[config.mk]
export PLATFORM = ihp-sg13g2
export DESIGN_NAME = key_search_ctrl
export DESIGN_NICKNAME = d
export VERILOG_FILES = /design/src/rtl/rc4_pkg.sv /design/src/rtl/key_search_ctrl_msg_byte_checker.sv /design/src/rtl/key_search_ctrl.sv
export SDC_FILE = /design/constraint.sdc
export NUM_CORES = 1
export LEC_CHECK = 0
export ABC_AREA = 1
export ABC_CLOCK_PERIOD_IN_PS = 2000
export BUFFER_PORTS_ARGS = -buffer_cell sg13g2_buf_2
export CAP_MARGIN = 20
export CORE_AREA = 20 20 146 149
export DETAILED_ROUTE_END_ITERATION = 6
export DIE_AREA = 0 0 166 169
export PLACE_DENSITY = 0.77
export SLEW_MARGIN = 20
export SYNTH_ARGS = -nofsm -noshare
export SYNTH_HDL_FRONTEND = slang
export SYNTH_SLANG_ARGS = --single-unit
[constraint.sdc]
create_clock -name CLOCK_50 -period 2 [get_ports CLOCK_50]
set_input_delay 0.5 -clock CLOCK_50 [delete_from_list [all_inputs] [get_ports CLOCK_50]]
set_output_delay 0.5 -clock CLOCK_50 [all_outputs]
set_load 0.05 [all_outputs]
[src/rtl/rc4_pkg.sv]
// Shared state encoding, message character set and helpers for the RC4 key search.
package rc4_pkg;

  typedef enum logic [2:0] {
    IDLE      = 3'd0,
    LOAD      = 3'd1,
    RUN       = 3'd2,
    NEXT      = 3'd3,
    FOUND     = 3'd4,
    EXHAUSTED = 3'd5
  } state_e;

  localparam logic [7:0] CHAR_LO     = 8'h61;
  localparam logic [7:0] CHAR_HI     = 8'h7A;
  localparam logic [7:0] CHAR_SPACE  = 8'h20;
  localparam int         MSG_LEN_DEF = 32;

  // Plaintext is accepted only if every byte is lowercase a-z or space.
  function automatic logic is_valid_char(input logic [7:0] b);
    return ((b >= CHAR_LO) && (b <= CHAR_HI)) || (b == CHAR_SPACE);
  endfunction

endpackage

[src/rtl/key_search_ctrl_msg_byte_checker.sv]
// Counts decrypted bytes (saturating at MSG_LEN) and remembers whether any was outside the plaintext set.
module msg_byte_checker
  import rc4_pkg::*;
#(
  parameter int MSG_LEN = MSG_LEN_DEF
) (
  input  logic       clk,
  input  logic       rst,
  input  logic       clear,
  input  logic       valid,
  input  logic [7:0] data,
  output logic       bad,
  output logic       complete,
  output logic       bad_now
);

  localparam int CNT_W = $clog2(MSG_LEN + 1);
  localparam logic [CNT_W-1:0] FULL = CNT_W'(MSG_LEN);

  logic [CNT_W-1:0] cnt_q, cnt_d;
  logic             bad_q;

  // complete reflects the count including a byte arriving this cycle.
  always_comb begin
    bad_now = valid && !is_valid_char(data);
    cnt_d   = cnt_q;
    if (valid && (cnt_q != FULL)) cnt_d = cnt_q + 1'b1;
    complete = (cnt_d == FULL);
    bad      = bad_q;
  end

  always_ff @(posedge clk) begin
    if (rst || clear) begin
      cnt_q <= '0;
      bad_q <= 1'b0;
    end else begin
      cnt_q <= cnt_d;
      bad_q <= bad_q | bad_now;
    end
  end

endmodule

[src/rtl/key_search_ctrl.sv]
// Brute-force RC4 key scheduler: issues candidate keys, restarts the sequencer, judges decrypted text.
// Optional: define EARLY_ABORT_EN to abandon a key on its first bad byte instead of waiting for rc4_done.
module key_search_ctrl
  import rc4_pkg::*;
#(
  parameter int KEY_WIDTH      = 24,
  parameter int KEY_SPACE_BITS = 22,
  parameter int MSG_LEN        = MSG_LEN_DEF,
  parameter int KEY_START      = 0,
  parameter int KEY_STEP       = 1
) (
  input  logic                    CLOCK_50,
  input  logic                    reset,
  input  logic                    start,
  input  logic                    stop,
  output logic [KEY_WIDTH-1:0]    key,
  output logic                    key_load,
  output logic                    key_valid,
  input  logic                    rc4_done,
  input  logic                    dec_byte_valid,
  input  logic [7:0]              dec_byte,
  output logic                    busy,
  output logic                    found,
  output logic                    exhausted,
  output logic [KEY_WIDTH-1:0]    found_key,
  output logic [KEY_SPACE_BITS:0] keys_tried,
  output logic [2:0]              state
);

  localparam logic [KEY_SPACE_BITS-1:0] START_K = KEY_SPACE_BITS'(KEY_START);
  localparam logic [KEY_SPACE_BITS:0]   STEP_K  = (KEY_SPACE_BITS + 1)'(KEY_STEP);
  localparam logic [KEY_SPACE_BITS:0]   KEY_MAX = {1'b0, {KEY_SPACE_BITS{1'b1}}};

  state_e                    state_q;
  logic [KEY_SPACE_BITS-1:0] key_q, fkey_q;
  logic [KEY_SPACE_BITS:0]   tried_q;
  logic                      key_load_q, key_valid_q, busy_q, found_q, exh_q;

  logic                      byte_v, chk_clear, bad_flag, bad_now, complete, pass, abort_now;
  logic [KEY_SPACE_BITS:0]   key_sum;

  assign byte_v    = dec_byte_valid && (state_q == RUN);
  assign chk_clear = (state_q == LOAD);
  // Extra bit keeps the stepped key from wrapping back into the searched range.
  assign key_sum   = {1'b0, key_q} + STEP_K;
  assign pass      = !(bad_flag || bad_now) && complete;

`ifdef EARLY_ABORT_EN
  assign abort_now = bad_now;
`else
  assign abort_now = 1'b0;
`endif

  msg_byte_checker #(.MSG_LEN(MSG_LEN)) u_chk (
    .clk      (CLOCK_50),
    .rst      (reset),
    .clear    (chk_clear),
    .valid    (byte_v),
    .data     (dec_byte),
    .bad      (bad_flag),
    .complete (complete),
    .bad_now  (bad_now)
  );

  always_ff @(posedge CLOCK_50) begin
    if (reset) begin
      state_q     <= IDLE;
      key_q       <= '0;
      fkey_q      <= '0;
      tried_q     <= '0;
      key_load_q  <= 1'b0;
      key_valid_q <= 1'b0;
      busy_q      <= 1'b0;
      found_q     <= 1'b0;
      exh_q       <= 1'b0;
    end else begin
      key_load_q <= 1'b0;
      if (stop && (state_q != IDLE)) begin
        state_q     <= IDLE;
        key_valid_q <= 1'b0;
        busy_q      <= 1'b0;
      end else begin
        case (state_q)
          IDLE, FOUND, EXHAUSTED: begin
            if (start) begin
              state_q     <= LOAD;
              key_q       <= START_K;
              fkey_q      <= '0;
              tried_q     <= '0;
              found_q     <= 1'b0;
              exh_q       <= 1'b0;
              key_load_q  <= 1'b1;
              key_valid_q <= 1'b0;
              busy_q      <= 1'b1;
            end
          end
          LOAD: begin
            state_q     <= RUN;
            key_valid_q <= 1'b1;
          end
          RUN: begin
            if (rc4_done && pass) begin
              state_q <= FOUND;
              fkey_q  <= key_q;
              found_q <= 1'b1;
              tried_q <= tried_q + 1'b1;
              busy_q  <= 1'b0;
            end else if (rc4_done || abort_now) begin
              state_q     <= NEXT;
              key_valid_q <= 1'b0;
            end
          end
          NEXT: begin
            tried_q <= tried_q + 1'b1;
            if (key_sum > KEY_MAX) begin
              state_q <= EXHAUSTED;
              exh_q   <= 1'b1;
              busy_q  <= 1'b0;
            end else begin
              state_q    <= LOAD;
              key_q      <= key_sum[KEY_SPACE_BITS-1:0];
              key_load_q <= 1'b1;
            end
          end
          default: state_q <= IDLE;
        endcase
      end
    end
  end

  assign key        = KEY_WIDTH'(key_q);
  assign found_key  = KEY_WIDTH'(fkey_q);
  assign keys_tried = tried_q;
  assign key_load   = key_load_q;
  assign key_valid  = key_valid_q;
  assign busy       = busy_q;
  assign found      = found_q;
  assign exhausted  = exh_q;
  assign state      = state_q;

endmodule
[ihp-sg13g2_excerpts/config.mk]
# Excerpt of ihp-sg13g2/config.mk
# A value set with ?= is a default, which the design's own settings replace.
export DONT_USE_CELLS += \
sg13g2_lgcp_1 \
sg13g2_sighold \
sg13g2_slgcp_1 \
sg13g2_dfrbp_2
export IO_PLACER_V ?= Metal2
export IO_PLACER_H ?= Metal3
export CORE_MARGIN ?= 17.5
export PLACE_DENSITY ?= 0.65
export MIN_ROUTING_LAYER    ?= Metal2
export MAX_ROUTING_LAYER    ?= Metal5
[ihp-sg13g2_excerpts/tech.lef]
# Excerpt of ihp-sg13g2/lef/sg13g2_tech.lef
LAYER Metal2
  TYPE ROUTING ;
  DIRECTION VERTICAL ;
  PITCH 0.48 ;
  WIDTH 0.20 ;
END Metal2
LAYER Metal3
  TYPE ROUTING ;
  DIRECTION HORIZONTAL ;
  PITCH 0.42 ;
  WIDTH 0.20 ;
END Metal3
LAYER Metal4
  TYPE ROUTING ;
  DIRECTION VERTICAL ;
  PITCH 0.48 ;
  WIDTH 0.20 ;
END Metal4
LAYER Metal5
  TYPE ROUTING ;
  DIRECTION HORIZONTAL ;
  PITCH 0.42 ;
  WIDTH 0.20 ;
END Metal5
# Excerpt of ihp-sg13g2/lef/sg13g2_stdcell.lef
SITE CoreSite
  CLASS CORE ;
  SIZE 0.48 BY 3.78 ;
END CoreSite
[ihp-sg13g2_excerpts/setRC.tcl]
# Excerpt of ihp-sg13g2/setRC.tcl
# kohm/um and pF/um, for estimates until the routed wires are extracted.
set_layer_rc -layer Metal2 -resistance 2.53519E-03 -capacitance 1.69121E-04
set_layer_rc -layer Metal3 -resistance 1.54329E-03 -capacitance 1.82832E-04
set_layer_rc -layer Metal4 -resistance 6.31424E-04 -capacitance 1.66454E-04
set_layer_rc -layer Metal5 -resistance 6.84051E-04 -capacitance 8.57431E-05
set_wire_rc -signal -resistance 2.07259E-03 -capacitance 1.73072E-04
set_wire_rc -clock -resistance 2.48603E-03 -capacitance 1.44812E-04
[ihp-sg13g2_excerpts/cells.lib]
/* Excerpt of the cell library that the flow read, with its values unchanged. Cells: for some kinds
   of gate, the type with the most instances after synthesis of run 1. Some cells of the worst setup
   path after synthesis of run 1 are included. Delay tables are given for some arcs of that path,
   cut to the rows and columns near its slews and loads. The other tables are samples, cut to their
   first index points. Other cells, attributes and tables are omitted. */
/* ihp-sg13g2/lib/sg13g2_stdcell_typ_1p20V_25C.lib */
library (sg13g2_stdcell_typ_1p20V_25C) {
  delay_model : table_lookup;
  capacitive_load_unit (1,pf);
  leakage_power_unit : "1pW";
  time_unit : "1ns";
  voltage_unit : "1V";
  input_threshold_pct_fall : 50;
  input_threshold_pct_rise : 50;
  nom_temperature : 25;
  nom_voltage : 1.2;
  output_threshold_pct_fall : 50;
  output_threshold_pct_rise : 50;
  slew_lower_threshold_pct_fall : 20;
  slew_lower_threshold_pct_rise : 20;
  slew_upper_threshold_pct_fall : 80;
  slew_upper_threshold_pct_rise : 80;
  operating_conditions (sg13g2_stdcell_typ_1p20V_25C) {
    process : 1;
    temperature : 25;
    voltage : 1.2;
  }
  lu_table_template (TIMING_DELAY_7x7ds1) {
    variable_1 : input_net_transition;
    variable_2 : total_output_net_capacitance;
  }
  power_lut_template (passive_POWER_7x1ds1) {
    variable_1 : input_transition_time;
  }
  cell (sg13g2_buf_8) {
    area : 23.5872;
    pin (X) {
      direction : "output";
      function : "A";
      timing () {
        related_pin : "A";
        timing_sense : positive_unate;
        timing_type : combinational;
        cell_rise (TIMING_DELAY_7x7ds1) {
          index_1 ("0.0966, 0.174, 0.3294");
          index_2 ("0.001, 0.1872, 0.312");
          values ( \
            "0.0936785, 0.167695, 0.211413", \
            "0.118276, 0.194256, 0.23788", \
            "0.153844, 0.234287, 0.277558" \
          );
        }
      }
    }
    pin (A) {
      direction : "input";
      capacitance : 0.00856578;
    }
  }
  cell (sg13g2_dfrbpq_1) {
    area : 48.9888;
    cell_leakage_power : 510.516;
    pin (Q) {
      direction : "output";
      function : "IQ";
      timing () {
        related_pin : "CLK";
        timing_sense : non_unate;
        timing_type : rising_edge;
        cell_rise (TIMING_DELAY_7x7ds1) {
          index_1 ("0.0186, 0.0966, 0.174");
          index_2 ("0.039, 0.0648, 0.108");
          values ( \
            "0.264872, 0.336742, 0.456284", \
            "0.303134, 0.374646, 0.494267", \
            "0.328671, 0.400172, 0.519756" \
          );
        }
      }
    }
    pin (CLK) {
      direction : "input";
      capacitance : 0.00276968;
      internal_power () {
        rise_power (passive_POWER_7x1ds1) {
          index_1 ("0.0186, 0.0966");
          values ( \
            "0.0110468, 0.0106605" \
          );
        }
      }
    }
    pin (D) {
      direction : "input";
      capacitance : 0.00141962;
    }
    pin (RESET_B) {
      direction : "input";
      capacitance : 0.00508666;
    }
    ff (IQ,IQN) {
      clear : "RESET_B'";
      clocked_on : "CLK";
      next_state : "D";
    }
  }
  cell (sg13g2_inv_8) {
    area : 18.144;
    pin (Y) {
      direction : "output";
      function : "!(A)";
      timing () {
        related_pin : "A";
        timing_sense : negative_unate;
        timing_type : combinational;
        cell_fall (TIMING_DELAY_7x7ds1) {
          index_1 ("0.0186, 0.0966");
          index_2 ("0.001, 0.1872");
          values ( \
            "0.0159371, 0.0723144", \
            "0.0310848, 0.117886" \
          );
        }
      }
    }
    pin (A) {
      direction : "input";
      capacitance : 0.0224507;
    }
  }
  cell (sg13g2_nand2_1) {
    area : 7.2576;
    cell_leakage_power : 81.2456;
    pin (Y) {
      direction : "output";
      function : "!(A*B)";
    }
    pin (A) {
      direction : "input";
      capacitance : 0.00288593;
    }
    pin (B) {
      direction : "input";
      capacitance : 0.00297812;
    }
  }
  cell (sg13g2_nand2_2) {
    area : 10.8864;
    pin (Y) {
      direction : "output";
      function : "!(A*B)";
      timing () {
        related_pin : "A";
        timing_sense : negative_unate;
        timing_type : combinational;
        cell_rise (TIMING_DELAY_7x7ds1) {
          index_1 ("0.0186, 0.0966");
          index_2 ("0.001, 0.0468, 0.078");
          values ( \
            "0.0204448, 0.0866931, 0.130066", \
            "0.0389719, 0.129352, 0.17423" \
          );
        }
      }
    }
    pin (A) {
      direction : "input";
      capacitance : 0.00559162;
    }
    pin (B) {
      direction : "input";
      capacitance : 0.00571313;
    }
  }
  cell (sg13g2_nand4_1) {
    area : 10.8864;
    pin (Y) {
      direction : "output";
      function : "!(A*B*C*D)";
      timing () {
        related_pin : "A";
        timing_sense : negative_unate;
        timing_type : combinational;
        cell_fall (TIMING_DELAY_7x7ds1) {
          index_1 ("0.0966, 0.174, 0.3294");
          index_2 ("0.001, 0.0234, 0.039");
          values ( \
            "0.0832838, 0.269501, 0.392465", \
            "0.101703, 0.302745, 0.426483", \
            "0.128065, 0.362824, 0.492718" \
          );
        }
      }
    }
    pin (A) {
      direction : "input";
      capacitance : 0.00287103;
    }
    pin (B) {
      direction : "input";
      capacitance : 0.00301034;
    }
    pin (C) {
      direction : "input";
      capacitance : 0.00302907;
    }
    pin (D) {
      direction : "input";
      capacitance : 0.00299934;
    }
  }
  cell (sg13g2_nor2_1) {
    area : 7.2576;
    cell_leakage_power : 82.9235;
    pin (Y) {
      direction : "output";
      function : "!(A+B)";
    }
    pin (A) {
      direction : "input";
      capacitance : 0.00304068;
    }
    pin (B) {
      direction : "input";
      capacitance : 0.00291906;
    }
  }
  cell (sg13g2_nor2_2) {
    area : 10.8864;
    pin (Y) {
      direction : "output";
      function : "!(A+B)";
      timing () {
        related_pin : "B";
        timing_sense : negative_unate;
        timing_type : combinational;
        cell_rise (TIMING_DELAY_7x7ds1) {
          index_1 ("0.0186, 0.0966, 0.174");
          index_2 ("0.001, 0.0234");
          values ( \
            "0.0310609, 0.0993172", \
            "0.0515849, 0.133242", \
            "0.062146, 0.161613" \
          );
        }
      }
    }
    pin (A) {
      direction : "input";
      capacitance : 0.00580332;
    }
    pin (B) {
      direction : "input";
      capacitance : 0.00560432;
    }
  }
}
Cells and area after synthesis of run 1, for the excerpt's cell types
{ "synth_cell_usage": {"columns": ["cell", "count", "area_um2"], "rows": [
  ["nand2_1", 93, 675.0],
  ["dfrbpq_1", 82, 4017.1],
  ["nor2_1", 73, 529.8],
  ["nor2_2", 10, 108.9],
  ["nand4_1", 7, 76.2],
  ["nand2_2", 2, 21.8],
  ["buf_8", 1, 23.6],
  ["inv_8", 1, 18.1],
  ["types not in the excerpt (23)", 255, 2288.0],
  ["all cells", 524, 7758.4]
]} }

Worst setup path after synthesis of run 1, arc by arc
No wires, ideal clock.
{ "synth_path_start": {"path_type": "register to register", "launch_clock_arrival_ns": 0.0000} }
{ "synth_arcs": {"columns": ["cell", "pins", "edge_in_out", "input_slew_ns", "fanout", "output_load_pF", "arc_delay_ns", "t_out_ns"], "rows": [
  ["dfrbpq_1", "CLK -> Q", "rise -> rise", 0.0000, 2, 0.0587, 0.3107, 0.3107],
  ["buf_8", "A -> X", "rise -> rise", 0.2446, 6, 0.0209, 0.1428, 0.4535],
  ["nand3_1", "A -> Y", "rise -> fall", 0.0346, 4, 0.0140, 0.1294, 0.5829],
  ["nor3_2", "C -> Y", "fall -> rise", 0.1659, 4, 0.0117, 0.1354, 0.7182],
  ["nand4_1", "A -> Y", "rise -> fall", 0.1279, 4, 0.0142, 0.2039, 0.9222],
  ["nor3_2", "C -> Y", "fall -> rise", 0.2141, 4, 0.0117, 0.1447, 1.0669],
  ["nand4_1", "A -> Y", "rise -> fall", 0.1346, 4, 0.0142, 0.2063, 1.2731],
  ["nor3_2", "C -> Y", "fall -> rise", 0.2156, 4, 0.0117, 0.1450, 1.4181],
  ["nand4_1", "A -> Y", "rise -> fall", 0.1348, 3, 0.0108, 0.1769, 1.5950],
  ["nor3_2", "C -> Y", "fall -> rise", 0.1823, 5, 0.0149, 0.1550, 1.7500],
  ["nand4_1", "A -> Y", "rise -> fall", 0.1482, 1, 0.0036, 0.1178, 1.8679],
  ["buf_4", "A -> X", "fall -> fall", 0.1087, 4, 0.0154, 0.1139, 1.9818],
  ["nand2_2", "A -> Y", "fall -> rise", 0.0300, 5, 0.0346, 0.0743, 2.0561],
  ["inv_8", "A -> Y", "rise -> fall", 0.0913, 7, 0.0338, 0.0450, 2.1011],
  ["buf_16", "A -> X", "fall -> fall", 0.0310, 10, 0.0546, 0.0786, 2.1797],
  ["nor2_2", "B -> Y", "fall -> rise", 0.0265, 1, 0.0030, 0.0394, 2.2191],
  ["nor2_1", "A -> Y", "rise -> fall", 0.0531, 1, 0.0014, 0.0379, 2.2570]
]} }
{ "synth_path_end": {"arrival_ns": 2.2570, "required_time_ns": 1.8813, "slack_ns": -0.3757} }

==> results.toml, run 1 <==
[yosys]
ys_types = 31
netlist.area_leader.share_pct = 51.8
ys_warn_count = 1
synth_top_cell_by_area = "dfrbpq_1"
synth_area_mm2 = 0.00776
synth_seq_area_share_pct = 51.8
syn_inst = 524
synth_area_leaders = "dfrbpq_1, nand2_1, nor2_1, a21oi_1, nand3_1"
yosys_register_bits = 82
postSynthAreaPerCell_um2 = 14.8
synth_ff_type = "dfrbpq_1"

[timing]
setup_ws_ns = -0.0807
rsz0062_at_grt = "yes"
relSlewSlack_pct = 85.9
min_period_over_period_pct = 104
layout_min_cycle_time_ns = 2.08
hold_viol = 0
skew_ns = 0.00608
tns_ns = -1.32
drv_fanout = 1
setup_viol = 25
worstMarginPinSlew_ns = 0.354
max_freq_mhz = 481
slew_viol_final = 0

[power_and_ir_drop]
p_sw_mw = 1.86
sw_frac_of_total_pct = 32.3
ir_drop_v = 0.00837
seqPwrFrac_pct = 45.9
comb_power_share_pct = 35.3
pwr-share-clk_pct = 18.8
p_int_mw = 3.90
p_leak_nw = 372
p_per_area_mw_per_mm2 = 539

[outcome]
status = "complete, but fails checks"
violations = "fanout limit, setup timing"

[worst_setup_path]
arrival_ns = 2.29
cp_max_fo = 3
critPathKind = "reg2reg"
critPathLaunchType = "register"
cp_data_required_time_ns = 2.21
critPathMaxStageDelay_ns = 0.20
critPathSlowestCell = "nand4_1"
cp-end-kind = "register"
cp_cell_sequence = "nand3_1 > nor3_2 > nand4_1 > nor3_2 > nand4_1 > buf_2 > nor3_2 > nand4_1 > nor3_2 > nand4_1 > buf_2 > nand2_2 > buf_8 > nand2_2 > a21oi_2"

[clock_tree]
insertion_delay_ns = 0.33
clock_sinks = 82
clk_pin_slew_ns = 0.04
cts-hold-fix-buffers = 0
cts.htree.levels = 4
clockBufferDepth = 2
cts_tree = "built"
cts_buffers = 17
root_buffer = "buf_4"

[final_layout]
fillers = 785
instances_no_fill = 809
insertedDiodeCount = 0
register_area_mm2 = 0.00403
drive_gt1_share_pct = 26.1
multi_input_area_mm2 = 0.00346
fin_nets = 810
area_growth_pct = 37.6

[worst_hold_path]
hold_class = "reg2reg"

[global_routing]
grt_max_degree = 17
grt_pass1_wl_mm = 25.8
antenna_found_initial = 0
overflow = 0
grt_use_total_pct = 7.87
grt_pass1_vias = 4134

[die]
tap_cells = 0
die_x_um = 166
die_area_mm2 = 0.0281
die_h_um = 169
coreArea_mm2 = 0.0157
initial_utilization_pct = 49.5
row_count = 33
boundaryPins = 93

[placement]
post-place-cells = 749
place.gp.congestion = 0.524
dp_hpwl_mm = 12.9
place_ws_ns = -0.138
numPortBuffers = 88

[flow_run]
cap_violations = 0

[route]
ant_nets = 0
via_per_inst = 5.24
first_pass_iters = 5
routedWlPerCell_um = 21.0
vias = 4241
totalWireLength_mm = 17.0
first_iter_violations = 258
drc = 0
-- layer usage --
layer   vias to the layer above  global-route usage, %  routed length (um)
Metal5                        -                      0                  17
Metal3                      133                   11.1                6630
Metal1                     2238                      -                   -
Metal4                        2                 0.0489                 669
Metal2                     1868                   21.7                9680
-- power groups by stage --
stage               sequential [mW]  clock [mW]  combinational, mW
global placement               2.67           0               1.77
CTS                            2.65        1.10               1.82
finish                         2.64        1.08               2.03
floorplan                      3.00           0              0.880
global route                   2.67        1.17               2.20
detailed placement             2.67           0               1.81
-- area by class of cell --
type | count | area share, %
sequential | 82 | 37.8
multi-input combinational | 370 | 32.4
timing repair buffer | 195 | 17.1
tie | 86 | 5.85
clock buffer | 18 | 3.74
inverter | 44 | 2.40
clock inverter | 14 | 0.714
-- cell families (layout without fill, tap and decap cells) --
group                     after synthesis  in the layout  synth area share (%)
AOI/OAI and AO/OA                      59             59                  7.02
xor gates and xnor gates                8              8                  1.50
buffers and inverters                  70            271                  6.69
DFF                                    82             82                  51.8
other                                   2             86                 0.187
and+or+nand+nor                       303            303                  32.8
-- worst max-delay path, delay by kind of cell, from the launching register on --
family / cells / cell delay, ns
buffers and inverters: 3 / 0.35
and+or+nand+nor: 11 / 1.35
AOI/OAI and AO/OA: 1 / 0.07
DFF: 1 / 0.19
-- timing repair --
item | CTS | global route
endpoints found under the setup margin | 30 | 69
setup buffers | 11 | 20
resized for setup | 4 | 62
pin swaps | 5 | 29
-- cell usage after synthesis (2+ instances only) --
library cell and count:
xnor2_1 4, nand2_1 93, nor4_1 3, o21ai_1 8
buf_4 3, dfrbpq_1 82, nand4_1 7, nand3_1 47
nand3b_1 3, nand2b_1 9, nor2_1 73, xor2_1 4
and2_1 3, nor2b_1 20, inv_1 43, nor3_1 25
nand2_2 2, nor3_2 5, a21oi_1 49, and3_1 2
nor2_2 10, buf_1 20
-- flip-flops by register name, indices dropped and copies added (netlist names) --
| name | flops |
|---|---|
| keys_tried | 23 |
| found | 1 |
| key_q | 22 |
| u_chk.bad | 1 |
| fkey_q | 22 |
| key_load | 1 |
| busy | 1 |
| state | 3 |
| key_valid | 1 |
| exhausted | 1 |
| u_chk.cnt_q | 6 |
-- path summary, 6_finish.rpt --
kind / start / to / slack, ns / depth (start not counted)
max: key_q[0] / key_q[17] / -0.08 / 15
min: fkey_q[4] / fkey_q[4] / 0.30 / 2
max reg2reg: key_q[0] / key_q[17] / -0.08 / 15
min reg2reg: fkey_q[4] / fkey_q[4] / 0.30 / 2
-- cell usage in the layout, fill, tap and decap left out, drive strengths merged, types with 4 or more instances in the layout --
cell / count
a21oi: 49
nand2b: 9
nor3: 30
xnor2: 4
nor2b: 20
xor2: 4
o21ai: 8
nor2: 83
dfrbpq: 82
nand2: 95
inv: 58
nand3: 47
tiehi: 82
nand4: 7
tielo: 4
buf: 213
-- metrics by stage --
| stage | cell area (um2) | total power [mW] | hold slack [ns] | util, % |
|---|---|---|---|---|
| CTS | 10200 | 5.57 | 0.304 | 65.2 |
| global placement | 9660 | 4.44 | 0.287 | 61.6 |
| global route | 10700 | 6.04 | 0.314 | 68.1 |
| detailed placement | 9660 | 4.48 | 0.293 | 61.6 |
| finish | 10700 | 5.75 | 0.298 | 68.1 |
| floorplan | 8410 | 3.88 | 0.278 | - |
(Power assumes the default switching activity.)
==> inputs of run 2 (changes only) <==
--- a/config.mk
+++ b/config.mk
@@ -9,10 +9,9 @@
 export ABC_CLOCK_PERIOD_IN_PS = 2000
 export BUFFER_PORTS_ARGS = -buffer_cell sg13g2_buf_2
 export CAP_MARGIN = 20
-export CORE_AREA = 20 20 146 149
+export CORE_AREA = 20 20 161 164
 export DETAILED_ROUTE_END_ITERATION = 6
-export DIE_AREA = 0 0 166 169
-export PLACE_DENSITY = 0.77
+export DIE_AREA = 0 0 181 184
 export SLEW_MARGIN = 20
 export SYNTH_ARGS = -nofsm -noshare
 export SYNTH_HDL_FRONTEND = slang
==> results.toml, run 2 (same netlist as run 1, synthesis figures left out) <==
[global_routing]
overflow = 0
antenna_found_initial = 0
grt_pass1_vias = 4198
grt_max_degree = 17
use_metal3_pct = 10.0
gr-max-usage-layer = "Metal2"
grt_pass1_wl_mm = 26.4
grt_use_total_pct = 6.87
grtUsagemetal4_pct = 0.192
grtUsagemetal2_pct = 18.3

[worst_setup_path]
arrival_ns = 2.13
critPathKind = "reg2reg"
timing.rr.start = "key_q[2]"
crit_family = "simple AND/OR/NAND/NOR gates"
cp_data_required_time_ns = 2.17
crit_buf_inv = 2
critPathMaxStageDelay_ns = 0.18
critPathLaunchType = "register"
timing.rr.end = "key_q[17]"
rrSetupSlack_ns = 0.04
reg2reg_depth = 14
critPathSlowestCell = "dfrbpq_2"
cp_cell_sequence = "nand3_1 > nor3_2 > nand4_1 > nor3_2 > nand4_1 > nor3_2 > nand4_1 > nor3_2 > nand4_1 > buf_4 > nand2_2 > buf_2 > nand2_1 > a21oi_1"
cp_max_fo = 3
cp-end-kind = "register"

[clock_tree]
clk_pin_slew_ns = 0.03
cts_buffers = 17
cts-hold-fix-buffers = 0
insertion_delay_ns = 0.30
clockBufferDepth = 2
cts.htree.levels = 4
clock_sinks = 82
cts_tree = "built"
root_buffer = "buf_8"

[placement]
dp_hpwl_mm = 12.9
post-place-cells = 756
numPortBuffers = 88
place.gp.congestion = 0.538
place_ws_ns = -0.146

[timing]
tns_ns = 0
setup_viol = 0
setup_ws_ns = 0.0422
layout_min_cycle_time_ns = 1.96
slew_viol_final = 0
rsz0062_at_grt = "yes"
relSlewSlack_pct = 89.7
worstMarginPinSlew_ns = 0.258
hold_viol = 0
min_period_over_period_pct = 97.9
skew_ns = 0.00509
max_freq_mhz = 511
drv_fanout = 1

[worst_hold_path]
hp-start = "fkey_q[3]"
whs_path_depth = 2
hold_end = "fkey_q[3]"
hold_class = "reg2reg"

[flow_run]
cap_violations = 0

[die]
tap_cells = 0
die_x_um = 181
initial_utilization_pct = 39.4
row_count = 37
die_h_um = 184
die_area_mm2 = 0.0333
boundaryPins = 93
coreArea_mm2 = 0.0197

[final_layout]
register_area_mm2 = 0.00403
fillers = 1115
area_growth_pct = 41.8
fin_nets = 816
largest_reg_flops = 23
drive_gt1_share_pct = 24.4
instances_no_fill = 815
multi_input_area_mm2 = 0.00340
final_cell_mix = "buf_1, buf_2, nand2_1, tiehi, dfrbpq_1"
insertedDiodeCount = 0

[route]
first_pass_iters = 4
via_per_inst = 5.08
first_iter_violations = 212
routedWlPerCell_um = 20.9
vias = 4137
drc = 0
ant_nets = 0
totalWireLength_mm = 17.0

[outcome]
violations = "fanout limit"
status = "complete, but fails checks"

[power_and_ir_drop]
p_per_area_mw_per_mm2 = 593
ir_drop_v = 0.0127
p_leak_nw = 603
## run 2: routing by layer
metal   share of wire, %  wire (um)
Metal5                 0          0
Metal4               2.8        472
Metal3                40       6830
Metal2                57       9740
## run 2: worst min-delay path, delay by kind of cell (launching register included)
| kind | cells | cell delay (ns) |
|---|---|---|
| compound gates | 1 | 0.05 |
| flops | 1 | 0.18 |
| simple gates | 1 | 0.04 |
## run 2: cell type report
class | instances | area share [%]
clock buffer | 18 | 6.88
clock inverter | 14 | 0.693
sequential | 82 | 36.6
timing repair buffer | 201 | 16.8
multi-input combinational | 370 | 30.9
inverter | 44 | 2.38
tie | 86 | 5.67
## run 2: power by group
group          switching [mW]  internal [mW]  total [mW]
Sequential              0.128           2.53        2.66
Combinational            1.28          0.801        2.08
Clock                   0.558           1.22        1.78
## run 2: worst max path at each step
| stage | startpoint | to | slack (ns) | cells past startpoint |
|---|---|---|---|---|
| after floorplan | key_q[0] | key_q[10] | -0.27 | 16 |
| after global placement | dec_byte_valid | keys_tried[22] | -0.05 | 16 |
| after detailed placement | dec_byte_valid | keys_tried[22] | -0.15 | 16 |
| after CTS | state[2] | keys_tried[22] | -0.01 | 18 |
| after global routing | key_q[2] | key_q[17] | -0.17 | 14 |
| final | key_q[2] | key_q[17] | 0.04 | 14 |
## run 2: what timing repair did
item                                    CTS  global route
pin swaps                                 1            16
resized for setup                         2            58
setup buffers                             9            19
endpoints found under the setup margin   12            71
endpoints found under the hold margin     0             0
## run 2: per-stage QoR
| stage | utilization (%) | power [mW] | area, um2 | hold slack (ns) |
|---|---|---|---|---|
| 2_1_floorplan | - | 3.88 | 8410 | 0.278 |
| 4_1_cts | 53.7 | 6.23 | 10600 | 0.300 |
| 5_1_grt | 55.9 | 6.84 | 11000 | 0.307 |
| 6_report | 55.9 | 6.52 | 11000 | 0.299 |
| 3_5_place_dp | 49.1 | 4.42 | 9650 | 0.292 |
| 3_3_place_gp | 49.1 | 4.39 | 9650 | 0.288 |
==> inputs of run 3 (changes only) <==
--- a/config.mk
+++ b/config.mk
@@ -9,9 +9,9 @@
 export ABC_CLOCK_PERIOD_IN_PS = 2000
 export BUFFER_PORTS_ARGS = -buffer_cell sg13g2_buf_2
 export CAP_MARGIN = 20
-export CORE_AREA = 20 20 161 164
+export CORE_AREA = 20 20 146 198
 export DETAILED_ROUTE_END_ITERATION = 6
-export DIE_AREA = 0 0 181 184
+export DIE_AREA = 0 0 166 218
 export SLEW_MARGIN = 20
 export SYNTH_ARGS = -nofsm -noshare
 export SYNTH_HDL_FRONTEND = slang
==> results.toml, run 3 (same netlist as run 1, synthesis figures left out) <==
[worst_setup_path]
cp_max_fo = 5
critPathLaunchType = "register"
cp_data_required_time_ns = 2.17
cp-end-kind = "register"
critPathKind = "reg2reg"
critPathMaxStageDelay_ns = 0.18
arrival_ns = 2.20
critPathSlowestCell = "dfrbpq_2"
cp_cell_sequence = "nand3_1 > nor3_2 > nand4_1 > nor3_2 > nand4_1 > buf_2 > nor3_2 > nand4_1 > nor3_2 > nand4_1 > buf_4 > nand2_2 > buf_2 > nand2_2 > a21oi_2"

[clock_tree]
insertion_delay_ns = 0.30
root_buffer = "buf_8"
clockBufferDepth = 2
clock_sinks = 82
clk_pin_slew_ns = 0.03
cts_buffers = 17
cts_tree = "built"
cts.htree.levels = 4
cts-hold-fix-buffers = 0

[power_and_ir_drop]
p_leak_nw = 696
finalPower_mw = 6.95
p_per_area_mw_per_mm2 = 583
ir_drop_v = 0.0116

[die]
initial_utilization_pct = 35.5
tap_cells = 0
die_area_mm2 = 0.0362
row_count = 46
die_h_um = 218
boundaryPins = 93
coreArea_mm2 = 0.0219
die_x_um = 166

[timing]
setup_viol = 10
hold_viol = 0
relSlewSlack_pct = 90.3
worstMarginPinSlew_ns = 0.243
tns_ns = -0.108
max_freq_mhz = 493
rsz0062_at_grt = "yes"
layout_min_cycle_time_ns = 2.03
drv_fanout = 1
setup_ws_ns = -0.0278
min_period_over_period_pct = 101
slew_viol_final = 0
skew_ns = 0.00635

[final_layout]
area_growth_pct = 53.6
mostFrequentLayoutCell = "buf_1"
drive_gt1_share_pct = 27.0
insertedDiodeCount = 0
final_cell_mix = "buf_1, buf_2, nand2_1, tiehi, dfrbpq_1"
fin_nets = 897
largest_reg_flops = 23
fin_area_mm2 = 0.0119
fin_util_pct = 54.5

[outcome]
violations = "fanout limit, setup timing"
status = "complete, but fails checks"

[global_routing]
antenna_found_initial = 0
grt_pass1_vias = 4534
grt_pass1_wl_mm = 30.3
grt_max_degree = 17
overflow = 0
grt_use_total_pct = 7.35

[route]
first_iter_violations = 251
via_per_inst = 5.03
first_pass_iters = 4
wl_metal4_um = 907
drc = 0
totalWireLength_mm = 19.5
routedWlPerCell_um = 21.7
wl_metal2_mm = 11.4
ant_nets = 0
top_layer_used = "Metal4"
vias = 4510
wl_metal3_mm = 7.11

[placement]
place_area_mm2 = 0.00973
numPortBuffers = 88
dp_hpwl_mm = 13.4
place_ws_ns = -0.174
place.gp.congestion = 0.529

[flow_run]
cap_violations = 0

[worst_hold_path]
hold_class = "reg2reg"
[run 3: cell count changes in the layout (fill, tap and decap cells not counted), moves of 9 or more]
| cell | change |
|---|---|
| buf_2 | +12 |
| nor3_2 | +9 |
| nor2_1 | -11 |
| buf_1 | +63 |
| nor3_1 | -9 |
| nor2_2 | +11 |
[run 3: final cells by class]
class	instances	area (um2)
fill	1244	9950
sequential	82	4030
multi-input combinational	370	3540
timing repair buffer	282	2620
clock buffer	18	757
tie	86	624
inverter	44	267
clock inverter	14	76.2
[run 3: what timing repair did]
| action | CTS | global route |
|---|---|---|
| setup endpoints to repair | 45 | 71 |
| pin swaps | 26 | 38 |
| cloned | 0 | 0 |
| setup buffers | 95 | 36 |
| resized for setup | 23 | 84 |
| endpoints found under the hold margin | 0 | 0 |
[run 3: critical path: cells and delay by family, from the launching register on]
family	cells	cell delay, ns
compound gates	1	0.06
buf+inv	3	0.36
flops	1	0.18
simple gates	11	1.30
[run 3: worst paths after layout]
check | start | to | slack, ns | depth (start not counted)
worst max-delay path | key_q[0] | key_q[18] | -0.03 | 15
worst min-delay path | busy | busy | 0.29 | 2
worst max register to register | key_q[0] | key_q[18] | -0.03 | 15
worst min register to register | busy | busy | 0.29 | 2
[run 3: through the flow]
step / hold slack (ns) / std cells
finish: 0.291 / 896
global route: 0.308 / 896
CTS: 0.300 / 891
detailed placement: 0.292 / 764
global placement: 0.281 / 764
floorplan: 0.278 / 608
[run 3: per-layer routing]
metal   vias to the layer above  track usage [%]
Metal2                     1947             20.8
Metal4                        0            0.648
Metal1                     2407                -
Metal5                        -                0
Metal3                      156             9.47
[run 3: report_power, final]
group / internal, mW / switching, mW
logic: 1.09 / 1.43
registers: 2.53 / 0.108
clock network: 1.22 / 0.568
total: 4.84 / 2.11
